**config.mk**
```make
export PLATFORM = asap7
export DESIGN_NAME = uart_tx_arbiter
export DESIGN_NICKNAME = d
export VERILOG_FILES = /design/src/rtl/uart_tx_arbiter_pkg.sv /design/src/rtl/uart_tx_arbiter_rr_pick.sv /design/src/rtl/uart_tx_arbiter.sv
export SDC_FILE = /design/constraint.sdc
export NUM_CORES = 1
export LEC_CHECK = 0
export ABC_CLOCK_PERIOD_IN_PS = 580
export BUFFER_PORTS_ARGS = -buffer_cell BUFx2_ASAP7_75t_R
export CAP_MARGIN = 15
export CORE_MARGIN = 2
export CORE_UTILIZATION = 43
export CORNER = TC
export CTS_CLUSTER_SIZE = 12
export DETAILED_ROUTE_END_ITERATION = 10
export PLACE_DENSITY = 0.66
export SLEW_MARGIN = 5
export SYNTH_ARGS = -nofsm -noshare
export SYNTH_HDL_FRONTEND = slang
export SYNTH_HIERARCHICAL = 1
export SYNTH_MINIMUM_KEEP_SIZE = 0
export SYNTH_SLANG_ARGS = --single-unit
```
**constraint.sdc**
```tcl
# times in ps, capacitances in fF
create_clock -name sys_clk -period 580 [get_ports sys_clk]
set_input_delay 58 -clock sys_clk [delete_from_list [all_inputs] [get_ports sys_clk]]
set_output_delay 58 -clock sys_clk [all_outputs]
set_load 5 [all_outputs]
```
**src/rtl/uart_tx_arbiter_pkg.sv**
```systemverilog
// Shared types and constants for the UART transmit arbiter.
package uart_tx_arbiter_pkg;

   typedef enum logic [1:0] {
      S_IDLE = 2'd0,
      S_OWN  = 2'd1,
      S_HOLD = 2'd2,
      S_WAIT = 2'd3
   } arb_state_t;

   localparam logic [7:0] ASCII_CR = 8'd13;
   localparam logic [7:0] ASCII_LF = 8'd10;

endpackage

```
**src/rtl/uart_tx_arbiter_rr_pick.sv**
```systemverilog
// Round-robin picker: first set request at or after i_start, wrapping.
module uart_tx_arbiter_rr_pick #(
   parameter int N_REQ = 2,
   parameter int IW    = $clog2(N_REQ)
) (
   input  logic [N_REQ-1:0] i_req,
   input  logic [IW-1:0]    i_start,
   output logic [N_REQ-1:0] o_win,
   output logic [IW-1:0]    o_idx,
   output logic             o_valid
);

   always_comb begin
      int j;
      j       = 0;
      o_win   = '0;
      o_idx   = '0;
      o_valid = 1'b0;
      for (int k = 0; k < N_REQ; k++) begin
         j = int'(i_start) + k;
         if (j >= N_REQ) j = j - N_REQ;
         if (!o_valid && i_req[j]) begin
            o_valid  = 1'b1;
            o_win[j] = 1'b1;
            o_idx    = IW'(j);
         end
      end
   end

endmodule

```
**src/rtl/uart_tx_arbiter.sv**
```systemverilog
// Shares one UART transmit byte port between N_REQ producers, one message
// per grant, round-robin, with a per-producer busy view.
module uart_tx_arbiter
   import uart_tx_arbiter_pkg::*;
#(
   parameter int         N_REQ        = 2,
   parameter logic [7:0] EOM_BYTE     = ASCII_LF,
   parameter int         IDLE_TIMEOUT = 1023,
   parameter int         HOLD_CYC     = 2
) (
   input  logic               sys_clk,
   input  logic               sys_rst_n,
   input  logic [N_REQ-1:0]   req_in,
   input  logic [N_REQ*8-1:0] data_in,
   input  logic [N_REQ-1:0]   data_in_en,
   output logic [N_REQ-1:0]   busy_out,
   output logic [N_REQ-1:0]   grant_out,
   output logic [7:0]         tx_data_out,
   output logic               tx_data_out_en,
   input  logic               tx_busy_in,
   output logic               drop_out
);

   localparam int IW = $clog2(N_REQ);
   localparam int SW = $clog2(IDLE_TIMEOUT + 1);
   localparam int HW = (HOLD_CYC > 1) ? $clog2(HOLD_CYC) : 1;

   arb_state_t       r_state;
   logic [N_REQ-1:0] r_grant, r_busy;
   logic [IW-1:0]    r_owner, r_rr;
   logic [7:0]       r_tx_data;
   logic             r_tx_en, r_drop, r_last_eom, r_rel_pend;
   logic [SW-1:0]    r_sil;
   logic [HW-1:0]    r_hold;

   logic [N_REQ-1:0] w_win;
   logic [IW-1:0]    w_win_idx, w_rr_next;
   logic             w_win_vld, w_own_en, w_own_req, w_accept, w_sil_hit, w_release, w_drop;
   logic [7:0]       w_own_byte;

   uart_tx_arbiter_rr_pick #(.N_REQ(N_REQ), .IW(IW)) u_pick (
      .i_req   (req_in),
      .i_start (r_rr),
      .o_win   (w_win),
      .o_idx   (w_win_idx),
      .o_valid (w_win_vld)
   );

   assign w_own_en   = data_in_en[r_owner];
   assign w_own_req  = req_in[r_owner];
   assign w_own_byte = data_in[{r_owner, 3'b000} +: 8];
   assign w_accept   = (r_state == S_OWN) && w_own_en && !r_busy[r_owner];
   assign w_sil_hit  = !w_own_en && !tx_busy_in && (r_sil == SW'(IDLE_TIMEOUT - 1));
   assign w_rr_next  = (r_owner == IW'(N_REQ - 1)) ? '0 : r_owner + 1'b1;

   // Any strobe other than the one accepted byte is discarded.
   assign w_drop = |(data_in_en & ~({N_REQ{w_accept}} & r_grant));

   // A byte strobed together with req fall still goes out; release then waits in S_WAIT.
   assign w_release = ((r_state == S_OWN) && !w_accept && (!w_own_req || w_sil_hit)) ||
                      ((r_state == S_WAIT) && !tx_busy_in && (r_last_eom || r_rel_pend));

   always_ff @(posedge sys_clk) begin
      if (!sys_rst_n) begin
         r_state    <= S_IDLE;
         r_grant    <= '0;
         r_busy     <= '1;
         r_owner    <= '0;
         r_rr       <= '0;
         r_tx_data  <= '0;
         r_tx_en    <= 1'b0;
         r_drop     <= 1'b0;
         r_last_eom <= 1'b0;
         r_rel_pend <= 1'b0;
         r_sil      <= '0;
         r_hold     <= '0;
      end else begin
         r_tx_en <= 1'b0;
         r_drop  <= w_drop;
         if (w_release) begin
            r_state <= S_IDLE;
            r_grant <= '0;
            r_busy  <= '1;
            r_rr    <= w_rr_next;
         end else begin
            case (r_state)
               S_IDLE: if (w_win_vld) begin
                  r_grant    <= w_win;
                  r_owner    <= w_win_idx;
                  r_busy     <= ~w_win | {N_REQ{tx_busy_in}};
                  r_sil      <= '0;
                  r_rel_pend <= 1'b0;
                  r_state    <= S_OWN;
               end
               S_OWN: if (w_accept) begin
                  r_tx_data  <= w_own_byte;
                  r_tx_en    <= 1'b1;
                  r_busy     <= '1;
                  r_last_eom <= (w_own_byte == EOM_BYTE);
                  r_rel_pend <= !w_own_req;
                  r_sil      <= '0;
                  r_hold     <= '0;
                  r_state    <= S_HOLD;
               end else begin
                  r_busy <= ~r_grant | {N_REQ{tx_busy_in}};
                  if (w_own_en)         r_sil <= '0;
                  else if (!tx_busy_in) r_sil <= r_sil + 1'b1;
               end
               // Covers the transmitter's own latency before its busy rises.
               S_HOLD: if (r_hold == HW'(HOLD_CYC - 1)) r_state <= S_WAIT;
                       else r_hold <= r_hold + 1'b1;
               S_WAIT: if (!tx_busy_in) begin
                  r_busy  <= ~r_grant;
                  r_state <= S_OWN;
               end
               default: r_state <= S_IDLE;
            endcase
         end
      end
   end

   assign busy_out       = r_busy;
   assign grant_out      = r_grant;
   assign tx_data_out    = r_tx_data;
   assign tx_data_out_en = r_tx_en;
   assign drop_out       = r_drop;

endmodule

```
**asap7_excerpts/config.mk**
```make
# From asap7/config.mk (excerpt)
# A value set with ?= is a default, which the design's own settings replace.
export DONT_USE_CELLS          = *x1p*_ASAP7* *xp*_ASAP7*
export DONT_USE_CELLS          += SDF* ICG*
export IO_PLACER_H             ?= M4
export IO_PLACER_V             ?= M5
export MIN_ROUTING_LAYER       ?= M2
export MIN_CLK_ROUTING_LAYER   ?= M4
export MAX_ROUTING_LAYER       ?= M7
```
**asap7_excerpts/tech.lef**
```lef
# From asap7/lef/asap7_tech_1x_201209.lef (excerpt)
LAYER M2
  TYPE ROUTING ;
  DIRECTION HORIZONTAL ;
  WIDTH 0.018 ;
  PITCH 0.045 0.036 ;
END M2
LAYER M3
  TYPE ROUTING ;
  DIRECTION VERTICAL ;
  PITCH 0.036 ;
  WIDTH 0.018 ;
END M3
LAYER M4
  TYPE ROUTING ;
  DIRECTION HORIZONTAL ;
  PITCH 0.048 ;
  WIDTH 0.024 ;
END M4
LAYER M5
  TYPE ROUTING ;
  DIRECTION VERTICAL ;
  PITCH 0.048 ;
  WIDTH 0.024 ;
END M5
LAYER M6
  TYPE ROUTING ;
  DIRECTION HORIZONTAL ;
  PITCH 0.064 ;
  WIDTH 0.032 ;
END M6
LAYER M7
  TYPE ROUTING ;
  DIRECTION VERTICAL ;
  PITCH 0.064 ;
  WIDTH 0.032 ;
  TYPE ROUTING ;
  DIRECTION VERTICAL ;
END M7
# From asap7/lef/asap7sc7p5t_28_R_1x_220121a.lef (excerpt)
SITE asap7sc7p5t
  CLASS CORE ;
  SIZE 0.054 BY 0.270 ;
END asap7sc7p5t
```
**asap7_excerpts/setRC.tcl**
```tcl
# From asap7/setRC.tcl (excerpt)
# kohm/um and fF/um, for estimates until the routed wires are extracted.
set_layer_rc -layer M2 -resistance 4.62311E-02 -capacitance 1.84542E-01
set_layer_rc -layer M3 -resistance 3.63251E-02 -capacitance 1.53955E-01
set_layer_rc -layer M4 -resistance 2.03083E-02 -capacitance 1.89434E-01
set_layer_rc -layer M5 -resistance 1.93005E-02 -capacitance 1.71593E-01
set_layer_rc -layer M6 -resistance 1.18619E-02 -capacitance 1.76146E-01
set_layer_rc -layer M7 -resistance 1.25311E-02 -capacitance 1.47030E-01
set_wire_rc -signal -resistance 3.23151E-02 -capacitance 1.73323E-01
set_wire_rc -clock -resistance 5.13971E-02 -capacitance 1.44549E-01
```
**asap7_excerpts/cells.lib**
```liberty
/* Parts of the Liberty data used for synthesis and timing (excerpt, values as in the source).
   Cells: for some kinds of gate, the type with the most total area after synthesis (run 1). It also
   covers part of the worst setup path after synthesis (run 1). Some of that path's arcs have their
   delay table, with only the index points near the path's slews and loads. Where several tables fit
   an arc's edges, the slowest sets its delay; tables that set no delay on this path are left out.
   All files have the units and conditions of the first. Everything else is left out. */
/* asap7/lib/NLDM/asap7sc7p5t_INVBUF_RVT_TT_nldm_220122.lib.gz */
library (asap7sc7p5t_INVBUF_RVT_TT_nldm_211120) {
  delay_model : table_lookup;
  capacitive_load_unit (1,ff);
  leakage_power_unit : "1pW";
  time_unit : "1ps";
  voltage_unit : "1V";
  nom_temperature : 25;
  nom_voltage : 0.7;
  operating_conditions (PVT_0P7V_25C) {
    process : 1;
    temperature : 25;
    voltage : 0.7;
  }
  lu_table_template (delay_template_7x7_x1) {
    variable_1 : input_net_transition;
    variable_2 : total_output_net_capacitance;
  }
  cell (INVx1_ASAP7_75t_R) {
    area : 0.04374;
    leakage_power () {
      value : 51.1588;
    }
    pin (Y) {
      direction : output;
      function : "!A";
      max_capacitance : 46.08;
      timing () {
        related_pin : "A";
        timing_sense : negative_unate;
        timing_type : combinational;
        cell_rise (delay_template_7x7_x1) {
          index_1 ("20, 40");
          index_2 ("2.88, 5.76, 11.52");
          values ( \
            "21.1646, 32.4575, 55.0418", \
            "28.2361, 39.9619, 62.513" \
          );
        }
      }
    }
    pin (A) {
      direction : input;
      capacitance : 0.619928;
    }
  }
}
/* asap7/lib/NLDM/asap7sc7p5t_OA_RVT_TT_nldm_211120.lib.gz */
library (asap7sc7p5t_OA_RVT_TT_nldm_211120) {
  lu_table_template (delay_template_7x7_x1) {
    variable_1 : input_net_transition;
    variable_2 : total_output_net_capacitance;
  }
  cell (OA211x2_ASAP7_75t_R) {
    area : 0.11664;
    leakage_power () {
      value : 158.446;
    }
    pin (Y) {
      direction : output;
      function : "(A1 * B * C) + (A2 * B * C)";
      max_capacitance : 92.16;
    }
    pin (A1) {
      direction : input;
      capacitance : 0.488092;
    }
    pin (A2) {
      direction : input;
      capacitance : 0.516908;
    }
    pin (B) {
      direction : input;
      capacitance : 0.393812;
    }
    pin (C) {
      direction : input;
      capacitance : 0.404454;
    }
  }
  cell (OA21x2_ASAP7_75t_R) {
    area : 0.10206;
    pin (Y) {
      direction : output;
      function : "(A1 * B) + (A2 * B)";
      max_capacitance : 92.16;
      timing () {
        related_pin : "A1";
        timing_sense : positive_unate;
        timing_type : combinational;
        cell_rise (delay_template_7x7_x1) {
          index_1 ("20, 40, 80");
          index_2 ("1.44, 2.88");
          values ( \
            "25.8528, 29.4723", \
            "31.4207, 35.1185", \
            "39.0918, 42.889" \
          );
        }
      }
      timing () {
        related_pin : "A2";
        timing_sense : positive_unate;
        timing_type : combinational;
        cell_rise (delay_template_7x7_x1) {
          index_1 ("10, 20");
          index_2 ("1.44, 2.88");
          values ( \
            "21.9589, 25.6327", \
            "25.0815, 28.7889" \
          );
        }
      }
      timing () {
        related_pin : "B";
        timing_sense : positive_unate;
        timing_type : combinational;
        when : "(A1 * !A2)";
        cell_rise (delay_template_7x7_x1) {
          index_1 ("10, 20");
          index_2 ("1.44, 2.88");
          values ( \
            "22.9436, 26.6196", \
            "25.2324, 28.9025" \
          );
        }
      }
    }
    pin (A1) {
      direction : input;
      capacitance : 0.554684;
    }
    pin (A2) {
      direction : input;
      capacitance : 0.584891;
    }
    pin (B) {
      direction : input;
      capacitance : 0.572654;
    }
  }
}
/* asap7/lib/NLDM/asap7sc7p5t_SEQ_RVT_TT_nldm_220123.lib */
library (asap7sc7p5t_SEQ_RVT_TT_nldm_220123) {
  lu_table_template (delay_template_7x7) {
    variable_1 : input_net_transition;
    variable_2 : total_output_net_capacitance;
  }
  cell (DFFHQNx1_ASAP7_75t_R) {
    area : 0.2916;
    leakage_power () {
      value : 229.737;
    }
    pin (QN) {
      direction : output;
      function : "IQN";
      max_capacitance : 46.08;
      timing () {
        related_pin : "CLK";
        timing_sense : non_unate;
        timing_type : rising_edge;
        cell_fall (delay_template_7x7) {
          index_1 ("5, 10, 20");
          index_2 ("2.88, 5.76, 11.52");
          values ( \
            "58.9449, 71.3712, 92.0028", \
            "60.6831, 73.1098, 93.7363", \
            "63.9543, 76.3841, 97.0178" \
          );
        }
      }
    }
    pin (CLK) {
      direction : input;
      capacitance : 0.474736;
    }
    pin (D) {
      direction : input;
      capacitance : 0.558822;
    }
    ff (IQN,IQNN) {
      clocked_on : "CLK";
      next_state : "!D";
    }
  }
}
/* asap7/lib/NLDM/asap7sc7p5t_SIMPLE_RVT_TT_nldm_211120.lib.gz */
library (asap7sc7p5t_SIMPLE_RVT_TT_nldm_211120) {
  lu_table_template (delay_template_7x7_x1) {
    variable_1 : input_net_transition;
    variable_2 : total_output_net_capacitance;
  }
  cell (AND4x1_ASAP7_75t_R) {
    area : 0.10206;
    pin (Y) {
      direction : output;
      function : "(A * B * C * D)";
      max_capacitance : 46.08;
      timing () {
        related_pin : "D";
        timing_sense : positive_unate;
        timing_type : combinational;
        cell_rise (delay_template_7x7_x1) {
          index_1 ("5, 10, 20, 40, 80, 160");
          index_2 ("0.72, 1.44, 2.88, 5.76");
          values ( \
            "29.5886, 33.749, 40.7354, 53.0173", \
            "30.4969, 34.6569, 41.6379, 53.9234", \
            "32.0554, 36.2086, 43.1849, 55.4628", \
            "34.6562, 38.8643, 45.865, 58.1706", \
            "38.5655, 42.8539, 50.0161, 62.5208", \
            "44.3207, 48.7929, 56.1568, 68.806" \
          );
        }
      }
    }
    pin (A) {
      direction : input;
      capacitance : 0.59462;
    }
    pin (B) {
      direction : input;
      capacitance : 0.552521;
    }
    pin (C) {
      direction : input;
      capacitance : 0.549304;
    }
    pin (D) {
      direction : input;
      capacitance : 0.567779;
    }
  }
}
```
* The excerpt's cells in the synthesized netlist (run 1)
Cells by type:
- DFFHQNx1 | count 31, total area 9.040 um2
- OA211x2 | count 16, total area 1.866 um2
- INVx1 | count 41, total area 1.793 um2
- OA21x2 | count 12, total area 1.225 um2
- AND4x1 | count 5, total area 0.510 um2
- types not in the excerpt (24) | count 121, total area 11.518 um2
- total | count 226, total area 25.952 um2

* Cell delays on the worst setup path before layout (run 1)
Ideal clock, no wire load.
Start of the path: path kind reg2reg, clock arrival at the launching flip-flop 0.0 ps
Arc by arc:
- DFFHQNx1 | timing arc CLK to QN, transitions rise to fall, input slew 0.0 ps, fanout 6, load 3.23 fF, arc delay 58.7 ps, arrival at the output 58.7 ps
- INVx1 | timing arc A to Y, transitions fall to rise, input slew 37.2 ps, fanout 8, load 5.69 fF, arc delay 38.6 ps, arrival at the output 97.4 ps
- OA21x2 | timing arc A1 to Y, transitions rise to rise, input slew 55.2 ps, fanout 2, load 1.82 fF, arc delay 35.3 ps, arrival at the output 132.7 ps
- OA21x2 | timing arc B to Y, transitions rise to rise, input slew 14.9 ps, fanout 1, load 0.57 fF, arc delay 21.8 ps, arrival at the output 154.5 ps
- AND4x1 | timing arc D to Y, transitions rise to rise, input slew 8.9 ps, fanout 9, load 3.97 fF, arc delay 46.1 ps, arrival at the output 200.6 ps
- AND4x1 | timing arc D to Y, transitions rise to rise, input slew 42.0 ps, fanout 1, load 0.58 fF, arc delay 34.1 ps, arrival at the output 234.7 ps
- OA21x2 | timing arc A2 to Y, transitions rise to rise, input slew 13.9 ps, fanout 1, load 0.56 fF, arc delay 20.9 ps, arrival at the output 255.6 ps
End of the path: arrival time 255.6 ps, required time 562.2 ps, slack 306.6 ps

==> impl_metrics.toml, run 1 <==
[outcome]
outcome = "finished clean"

[layout]
syn_to_final_growth_pct = 15.7
fillCellCount = 338
n_antenna_cell = 0
multi_input_area_um2 = 14.2
finalCoreUtilization_pct = 51.8
drive_above_1_share_pct = 39.9
mostFrequentLayoutCells = "INVx1 (41), BUFx2 (41), DFFHQNx1 (31), AO21x1 (20), OA211x2 (16)"
seq_area_um2 = 9.04
layout.nets = 281

[critical_path]
critPathMaxStageDelay_ps = 95
crit_required_ps = 627
cp_top_family = "compound AO/OA/AOI/OAI gates"
startpoint_type = "register"
rr_startpoint = "r_owner$_SDFFE_PN0P_"
crit_path_end_kind = "register"
rr_endpoint = "busy_out[1]$_SDFFE_PP1P_"
arrival_ps = 438
r2r_cells = 6
crit_path_end = "busy_out[1]$_SDFFE_PP1P_"
cp_cell_sequence = "INVx1, AO21x2, AND3x1, OA22x2, OA211x2, OR4x1"
slowest_stage = "DFFHQNx1"
reg2reg_slack_ps = 189
crit_cells = 6
path_class = "reg2reg"
path_buf_inv = 1
crit_fanout = 16
startpoint = "r_owner$_SDFFE_PN0P_"

[clock_network]
path_clk_slew_ps = 29
numCtsBuffers = 5
cts_setup_buffers = 0
h-tree-depth = 2
clk_latency_ps = 51
cts.root.buffer_cell = "BUFx2"
ctsHoldBuffers = 0
clkSinkCount = 31
cts_resized = 0
clockBufferDepth = 2
cts_tree = "done"

[grt]
grt_usage_pct = 4.82
grt_pass1_vias = 1893
grt_pass1_wl_um = 877
grt_max_degree = 33
grt-ovfl-total = 0

[run]
cap_violations = 0

[routing]
vias = 2013
ant_nets = 0
first_pass_iters = 2
m4_length_um = 45
wl_m2_um = 209
drc_errors = 0
route.m3.wl_um = 243
routedWlPerCell_um = 1.69
drt_iter0_markers = 77
drt-vias-per-instance = 6.41
routed_wl_um = 531

[pwr]
ir_drop_mv = 0.980
leakagePower_nw = 26.2
powerDensity_nw_per_um2 = 4910

[timing]
hold_violations = 0
clock_skew_ps = 4.24
holdWs_ps = 46.1
slew_viol_final = 0
max_slew_margin_pct = 63.1
setup_viol = 0
tns_ps = 0
rsz0062_at_grt = "no"
post-route-period-util_pct = 67.4
post-route-min-period_ps = 391
worst_slew_pin_slew_ps = 118
fmax_mhz = 2560

[floorplanning]
dieHeight_um = 11.8
rows = 28
die_w_um = 11.8
dieArea_um2 = 138
pin_count = 37
initial_core_util_pct = 44.8
coreArea_um2 = 58.0

[placed_design]
portBuffers = 36
gp_congestion = 0.546
hpwl_um = 404

[synthesis]
seq_area_frac_synth_pct = 34.8
ys.warnings.count = 33
synthCells = 226
ys_types = 29
synth_area_um2 = 26.0
avgSynthCellArea_um2 = 0.115
syn-num-nets = 249
ys_seq_elements = 31

[min_path]
hp-class = "in2reg"
==> state kept, by name, indices dropped and copies added, names as in the netlist <==
signal / cells
r_hold: 1
r_owner: 1
tx_data_out_en: 1
r_rel_pend: 1
busy_out: 2
tx_data_out: 8
r_rr: 1
r_sil: 10
grant_out: 2
r_last_eom: 1
r_state: 2
drop_out: 1
==> worst register-to-register path: stages, from the launching register on <==
cell and delay [ps]:
DFFHQNx1 95, INVx1 73, AO21x2 57, AND3x1 53, OA22x2 42, OA211x2 31
OR4x1 38
==> cell usage after synthesis, drive strengths merged <==
cell    number  area (um^2)
AND2        13         1.14
AND3        13         1.15
AND4         5        0.510
AND5         2        0.233
AO21        21         1.85
AO211        1        0.233
AO32         7        0.831
AOI21        2        0.233
AOI211       2        0.350
BUF         11        0.875
DFFHQN      31         9.04
INV         42         1.85
NAND2       12         1.05
NOR2         3        0.262
OA21        12         1.22
OA211       16         1.87
OA22         1        0.146
OAI21        3        0.350
OAI22        1        0.146
OR2         13         1.17
OR3          8        0.700
OR4          5        0.510
OR5          2        0.233
==> metrics by stage <==
| step | setup slack [ps] | instances | instance area, um^2 | power, W |
|---|---|---|---|---|
| final | 189 | 314 | 30.0 | 0.000147 |
| after global routing | 176 | 314 | 30.0 | 0.000152 |
| after CTS | 190 | 314 | 30.0 | 0.000148 |
| after detailed placement | 195 | 307 | 29.3 | 0.000110 |
| after global placement | 201 | 307 | 29.3 | 0.000110 |
| after floorplan | 307 | 226 | 26.0 | 0.000104 |
==> report_power, final <==
part            total, W  switching, W  leakage [nW]  internal (W)
clock          0.0000404     0.0000213         0.784     0.0000191
combinational  0.0000375     0.0000198          18.6     0.0000177
sequential     0.0000695    0.00000279          6.83     0.0000667
total           0.000147     0.0000440          26.2      0.000103
==> worst min path at each step <==
stage	startpoint	to	slack [ps]	cells after the start
final	data_in_en[0]	drop_out$_SDFF_PN0_	46	3
after global routing	data_in_en[0]	drop_out$_SDFF_PN0_	43	3
after CTS	data_in_en[0]	drop_out$_SDFF_PN0_	44	3
after detailed placement	tx_data_out[0]$_SDFFE_PN0P_	tx_data_out[0]$_SDFFE_PN0P_	59	1
after global placement	tx_data_out[7]$_SDFFE_PN0P_	tx_data_out[7]$_SDFFE_PN0P_	59	1
after floorplan	tx_data_out[0]$_SDFFE_PN0P_	tx_data_out[0]$_SDFFE_PN0P_	56	1
==> routing by layer <==
metal,up-vias,share of wire (%),track usage [%]
M7,-,0,0
M1,841,-,-
M3,83,46,9.14
M5,0,6.2,1.85
M2,1058,39,9.95
M6,0,0,0
M4,31,8.5,2.70
==> cells by family (layout without fill, tap and decap cells) <==
group / after synthesis / in the layout / share of synthesized area (%)
AO/OA/AOI/OAI: 66 / 66 / 27.9
AND/OR/NAND/NOR: 76 / 76 / 26.8
buffers and inverters: 53 / 85 / 10.5
flip-flops: 31 / 31 / 34.8
==> cell type report <==
type | instances | area share [%]
multi-input cells | 142 | 47.3
flip-flops and latches | 31 | 30.1
repair buffers | 36 | 8.74
inverters | 42 | 6.17
well taps | 56 | 5.44
clock buffers | 7 | 2.28
Note: power is estimated with default switching activity, not from simulation.
==> run 2: changes to the inputs <==
ABC_CLOCK_PERIOD_IN_PS = 350   (was 580)
PLACE_DENSITY = 0.68   (was 0.66)
clock period = 350 ps   (was 580 ps; I/O delays follow)
==> run 2 against run 1 <==
Hold slack got worse by 27 ps. Count of clock-buffer cells in the layout is the same. Die area is the same. Sequential power increased by 64%. Via count is 0.65% lower. Sequential share of layout area down 0.33 points. Register-to-register slack got worse by 140 ps. First-iteration DRC count down 64%. Fmax grew 32%. Non-clock buffer count is 3 higher. Flip-flop and latch count did not move. Final cell count is 1.3% higher.
==> impl_metrics.toml, run 2 (same netlist as run 1, synthesis figures left out) <==
[grt]
grt_pass1_wl_um = 876
grt_max_degree = 33
grt_usage_pct = 4.83
grt_pass1_vias = 1946
grt-ovfl-total = 0

[clock_network]
cts_setup_buffers = 0
clockBufferDepth = 2
ctsHoldBuffers = 0
h-tree-depth = 2
cts_tree = "done"
cts_resized = 0
cts.root.buffer_cell = "BUFx2"
clkSinkCount = 31
numCtsBuffers = 5
path_clk_slew_ps = 33
clk_latency_ps = 52

[placed_design]
placed_cells = 310
dp_slack_ps = 56.8
gp_congestion = 0.536
hpwl_um = 417
portBuffers = 36

[min_path]
holdCritStartpoint = "data_in_en[0]"
hp-class = "in2reg"
hold_end = "drop_out$_SDFF_PN0_"
hold_depth = 3

[outcome]
outcome = "finished clean"

[routing]
drc_errors = 0
routedWlPerCell_um = 1.64
ant_nets = 0
drt_iter0_markers = 28
routed_wl_um = 522
vias = 2000
first_pass_iters = 4
drt-vias-per-instance = 6.29

[critical_path]
rr_endpoint = "r_sil[2]$_SDFFE_PN0P_"
slowest_stage = "DFFHQNx1"
cp_cell_sequence = "INVx1, OA21x2, OA21x2, AND4x1, AND4x1, OA21x2"
reg2reg_slack_ps = 53
critPathMaxStageDelay_ps = 71
crit_required_ps = 389
r2r_cells = 6
cpMostUsedCell = "OA21x2"
startpoint_type = "register"
rr_startpoint = "r_state[0]$_SDFFE_PP0P_"
crit_fanout = 9
arrival_ps = 336
path_class = "reg2reg"
crit_path_end_kind = "register"

[pwr]
pwr-share-seq_pct = 46.0
clkPwrFrac_pct = 28.1
p_int_w = 0.000173
ir_drop_mv = 1.48
powerDensity_nw_per_um2 = 8170
power_switching_w = 0.0000746
leakagePower_nw = 26.7
pwr-share-comb_pct = 25.8
switching_share_pct = 30.1

[layout]
fillCellCount = 341
regMostFlops = "r_sil"
drive_above_1_share_pct = 40.8
seq_area_um2 = 9.04
n_antenna_cell = 0
multi_input_area_um2 = 14.2
syn_to_final_growth_pct = 17.0
mostFrequentLayoutCells = "INVx1 (41), BUFx2 (41), DFFHQNx1 (31), AO21x1 (20), OA211x2 (16)"
instances_no_fill = 318
layout.nets = 284
largest_reg_flops = 10

[floorplanning]
initial_core_util_pct = 44.8
rows = 28
pin_count = 37
coreArea_um2 = 58.0
dieArea_um2 = 138
die_w_um = 11.8
dieHeight_um = 11.8

[timing]
fmax_mhz = 3370
setup_viol = 0
max_slew_margin_pct = 69.0
slew_viol_final = 0
post-route-period-util_pct = 84.8
tns_ps = 0
worst_slew_pin_slew_ps = 99.3
clock_skew_ps = 5.72
hold_violations = 0
post-route-min-period_ps = 297
fin_ws_ps = 53.1
rsz0062_at_grt = "no"

[run]
cap_violations = 0
-- run 2: critical path: cells and delay by family, from the launching register on --
kind                   cells  cell delay (ps)
buffers and inverters      1               43
flip-flops                 1               71
AND/OR/NAND/NOR            2               88
AO/OA/AOI/OAI              3               81
-- run 2: area by class of cell --
type	instances	share of cell area [%]
Multi-Input combinational cell	142	46.7
Clock inverter	1	0.240
Sequential cell	31	29.8
Clock buffer	7	2.26
Inverter	42	6.10
Timing Repair Buffer	39	9.51
Tap cell	56	5.38
-- run 2: how the worst max path moves through the flow --
stage | from | to | slack, ps | cells after the start
3_3_place_gp | tx_busy_in | r_sil[5]$_SDFFE_PN0P_ | 58 | 7
2_1_floorplan | r_state[0]$_SDFFE_PP0P_ | r_sil[2]$_SDFFE_PN0P_ | 77 | 6
4_1_cts | r_state[0]$_SDFFE_PP0P_ | r_sil[2]$_SDFFE_PN0P_ | 53 | 6
3_5_place_dp | r_state[0]$_SDFFE_PP0P_ | r_sil[2]$_SDFFE_PN0P_ | 57 | 6
6_report | r_state[0]$_SDFFE_PP0P_ | r_sil[2]$_SDFFE_PN0P_ | 53 | 6
5_1_grt | r_state[0]$_SDFFE_PP0P_ | r_sil[2]$_SDFFE_PN0P_ | 45 | 6
-- run 2: power by group through the flow --
stage / Clock [W] / Sequential (W) / Combinational, W
6_report: 0.0000698 / 0.000114 / 0.0000641
5_1_grt: 0.0000754 / 0.000114 / 0.0000676
4_1_cts: 0.0000716 / 0.000114 / 0.0000645
3_5_place_dp: 0 / 0.000119 / 0.0000643
3_3_place_gp: 0 / 0.000119 / 0.0000644
2_1_floorplan: 0 / 0.000118 / 0.0000542
-- run 2: routing by layer --
layer | global-route usage (%) | up-vias | wire [um] | share of wire [%]
M2 | 9.48 | 1023 | 192 | 37
M1 | - | 848 | - | -
M4 | 2.38 | 32 | 48 | 9.2
M3 | 9.65 | 97 | 243 | 47
M6 | 0 | 0 | 0 | 0
M5 | 2.06 | 0 | 36 | 6.9
M7 | 0 | - | 0 | 0
-- run 2: metrics by stage --
step                      hold slack, ps  instance area [um^2]  utilization, %  power (W)
final                               19.1                  30.4            52.4   0.000248
after global routing                14.8                  30.4            52.4   0.000257
after CTS                           16.7                  30.4            52.4   0.000250
after detailed placement            58.1                  29.6            51.1   0.000183
after global placement              58.7                  29.6            51.1   0.000183
after floorplan                     55.4                  26.0               -   0.000172
==> run 3: changes to the inputs <==
ABC_AREA = 1   (was default)
ABC_CLOCK_PERIOD_IN_PS = 310   (was 350)
PLACE_DENSITY = default   (was 0.68)
clock period = 310 ps   (was 350 ps; I/O delays follow)
==> run 3 against run 2 <==
Die area is 17% higher. Setup slack lost 25 ps. Hold slack worse by 5.7 ps. Critical path depth grew 3. Clock power is 11% higher. Register-to-register slack got worse by 25 ps. Global-route usage increased by 0.20 points. Final cell count up 24%. Sequential power grew 64%. Highest routed layer unchanged.
==> impl_metrics.toml, run 3 <==
[outcome]
outcome = "finished clean"

[pwr]
ir_drop_mv = 3.42
powerDensity_nw_per_um2 = 16100
power.total_w = 0.000604
leakagePower_nw = 31.2

[synthesis]
ys_types = 28
ys.warnings.count = 33
ys_seq_elements = 31
synthCells = 287
ys.flop_type = "DFFHQNx1"
syn-num-nets = 310
synth_area_leader_cell = "DFFHQNx1"
avgSynthCellArea_um2 = 0.114
synth_area_leaders = "DFFHQNx1 (28%), AOI21x1 (12%), NAND2x1 (10%)"
seq_area_frac_synth_pct = 27.6
synthTopCellsByCount = "INVx1 (41), NAND2x1 (38), NOR2x1 (36)"
yosysMostFrequentCell = "INVx1"
synthArstFlopShare_pct = 0
synth_top_area_share_pct = 27.6
synth_area_um2 = 32.7

[placed_design]
hpwl_um = 523
portBuffers = 36
gp_congestion = 0.532

[clock_network]
clockBufferDepth = 2
path_clk_slew_ps = 30
numCtsBuffers = 5
ctsHoldBuffers = 1
cts_tree = "done"
cts_resized = 0
cts_setup_buffers = 0
h-tree-depth = 2
clkSinkCount = 31
clk_latency_ps = 51
cts.root.buffer_cell = "BUFx2"

[floorplanning]
rows = 31
dieArea_um2 = 162
coreArea_um2 = 72.3
dieHeight_um = 12.7
pin_count = 37
die_w_um = 12.7
initial_core_util_pct = 45.2

[grt]
grt_pass1_vias = 2296
grt_max_degree = 15
grt_pass1_wl_mm = 1.08
grt_usage_pct = 5.03
grt-ovfl-total = 0

[timing]
post-route-min-period_ps = 282
post-route-period-util_pct = 91.0
tns_ps = 0
worst_slew_pin_slew_ps = 109
max_slew_margin_pct = 65.8
fmax_mhz = 3540
rsz0062_at_grt = "no"
slew_viol_final = 0
clock_skew_ps = 4.59
hold_violations = 0
setup_viol = 0

[routing]
first_pass_iters = 4
drt-vias-per-instance = 5.90
vias = 2319
routedWlPerCell_um = 1.64
ant_nets = 0
drc_errors = 0
drt_iter0_markers = 17
routed_wl_um = 645

[critical_path]
cp_cell_sequence = "BUFx3, NOR2x2, INVx1, NAND2x1, OAI21x1, OAI21x1, BUFx6f, NAND2x1, AOI21x1"
crit_path_end_kind = "register"
critPathMaxStageDelay_ps = 66
crit_required_ps = 347
slowest_stage = "DFFHQNx1"
crit_fanout = 6
startpoint_type = "register"
path_class = "reg2reg"
arrival_ps = 320

[layout]
regMostFlops = "r_sil"
mostFrequentLayoutCells = "BUFx2 (44), INVx1 (41), NAND2x1 (38), NOR2x1 (36), AOI21x1 (34)"
layout.nets = 353
drive_above_1_share_pct = 30.5
layout_commonest_cell = "BUFx2"
n_antenna_cell = 0
largest_reg_flops = 10
syn_to_final_growth_pct = 14.8

[run]
cap_violations = 0

[min_path]
hp-class = "in2reg"
## run 3: cell count changes after synthesis, moves of 6 or more
cell,change
AOI21x1,+32
OAI21x1,+14
NAND3x1,+6
OR2x2,-11
OR3x1,-8
AO32x1,-6
OA211x2,-14
NOR2x1,+33
NAND2x1,+26
## run 3: final cells by class
| class | instances | area, um^2 |
|---|---|---|
| clock buffer | 8 | 0.714 |
| inverter | 48 | 2.35 |
| fill | 415 | 34.8 |
| sequential | 31 | 9.04 |
| multi-input combinational | 196 | 19.9 |
| timing repair buffer | 48 | 3.72 |
| tap | 62 | 1.81 |
## run 3: critical path: cells and delay by family, from the launching register on
kind	cells	cell delay (ps)
flip-flops	1	66
AND/OR/NAND/NOR	3	44
AO/OA/AOI/OAI	3	76
buffers and inverters	3	78
## run 3: final timing paths
check | start | cells past startpoint | slack (ps) | to
setup / recovery | r_owner$_SDFFE_PN0P_ | 9 | 28 | r_sil[9]$_SDFFE_PN0P_
hold / removal | sys_rst_n | 3 | 13 | r_sil[1]$_SDFFE_PN0P_
setup reg to reg | r_owner$_SDFFE_PN0P_ | 9 | 28 | r_sil[9]$_SDFFE_PN0P_
hold reg to reg | tx_data_out[5]$_SDFFE_PN0P_ | 1 | 52 | tx_data_out[5]$_SDFFE_PN0P_
## run 3: routing by layer
metal,track usage [%],vias to the layer above,routed length [um]
M2,10.4,1216,257
M7,0,-,0
M5,1.34,0,19
M3,9.75,98,302
M1,-,985,-
M4,3.01,20,66
M6,0,0,0
## run 3: cell families after synthesis
logic type      Yosys count  share of synthesized area [%]
buf+inv                  60                           11.5
xor+xnor                  4                           1.96
simple gates            112                           32.3
flops                    31                           27.6
compound gates           80                           26.7
## run 3: through the flow
step           setup slack [ps]  util (%)  cell area, um^2  hold slack (ps)  std cells
2_1_floorplan              40.4         -             32.7             33.9        287
3_3_place_gp               35.5      50.8             36.8             52.6        384
3_5_place_dp               32.6      50.8             36.8             53.1        384
4_1_cts                    30.3      51.9             37.6             12.6        393
5_1_grt                    13.7      51.9             37.6             11.9        393
6_report                   27.8      51.9             37.6             13.4        393
## run 3: report_power, final
group / total, W / switching (W) / internal, W
Combinational: 0.000340 / 0.000211 / 0.000129
Sequential: 0.000187 / 0.0000253 / 0.000161
Clock: 0.0000775 / 0.0000414 / 0.0000361
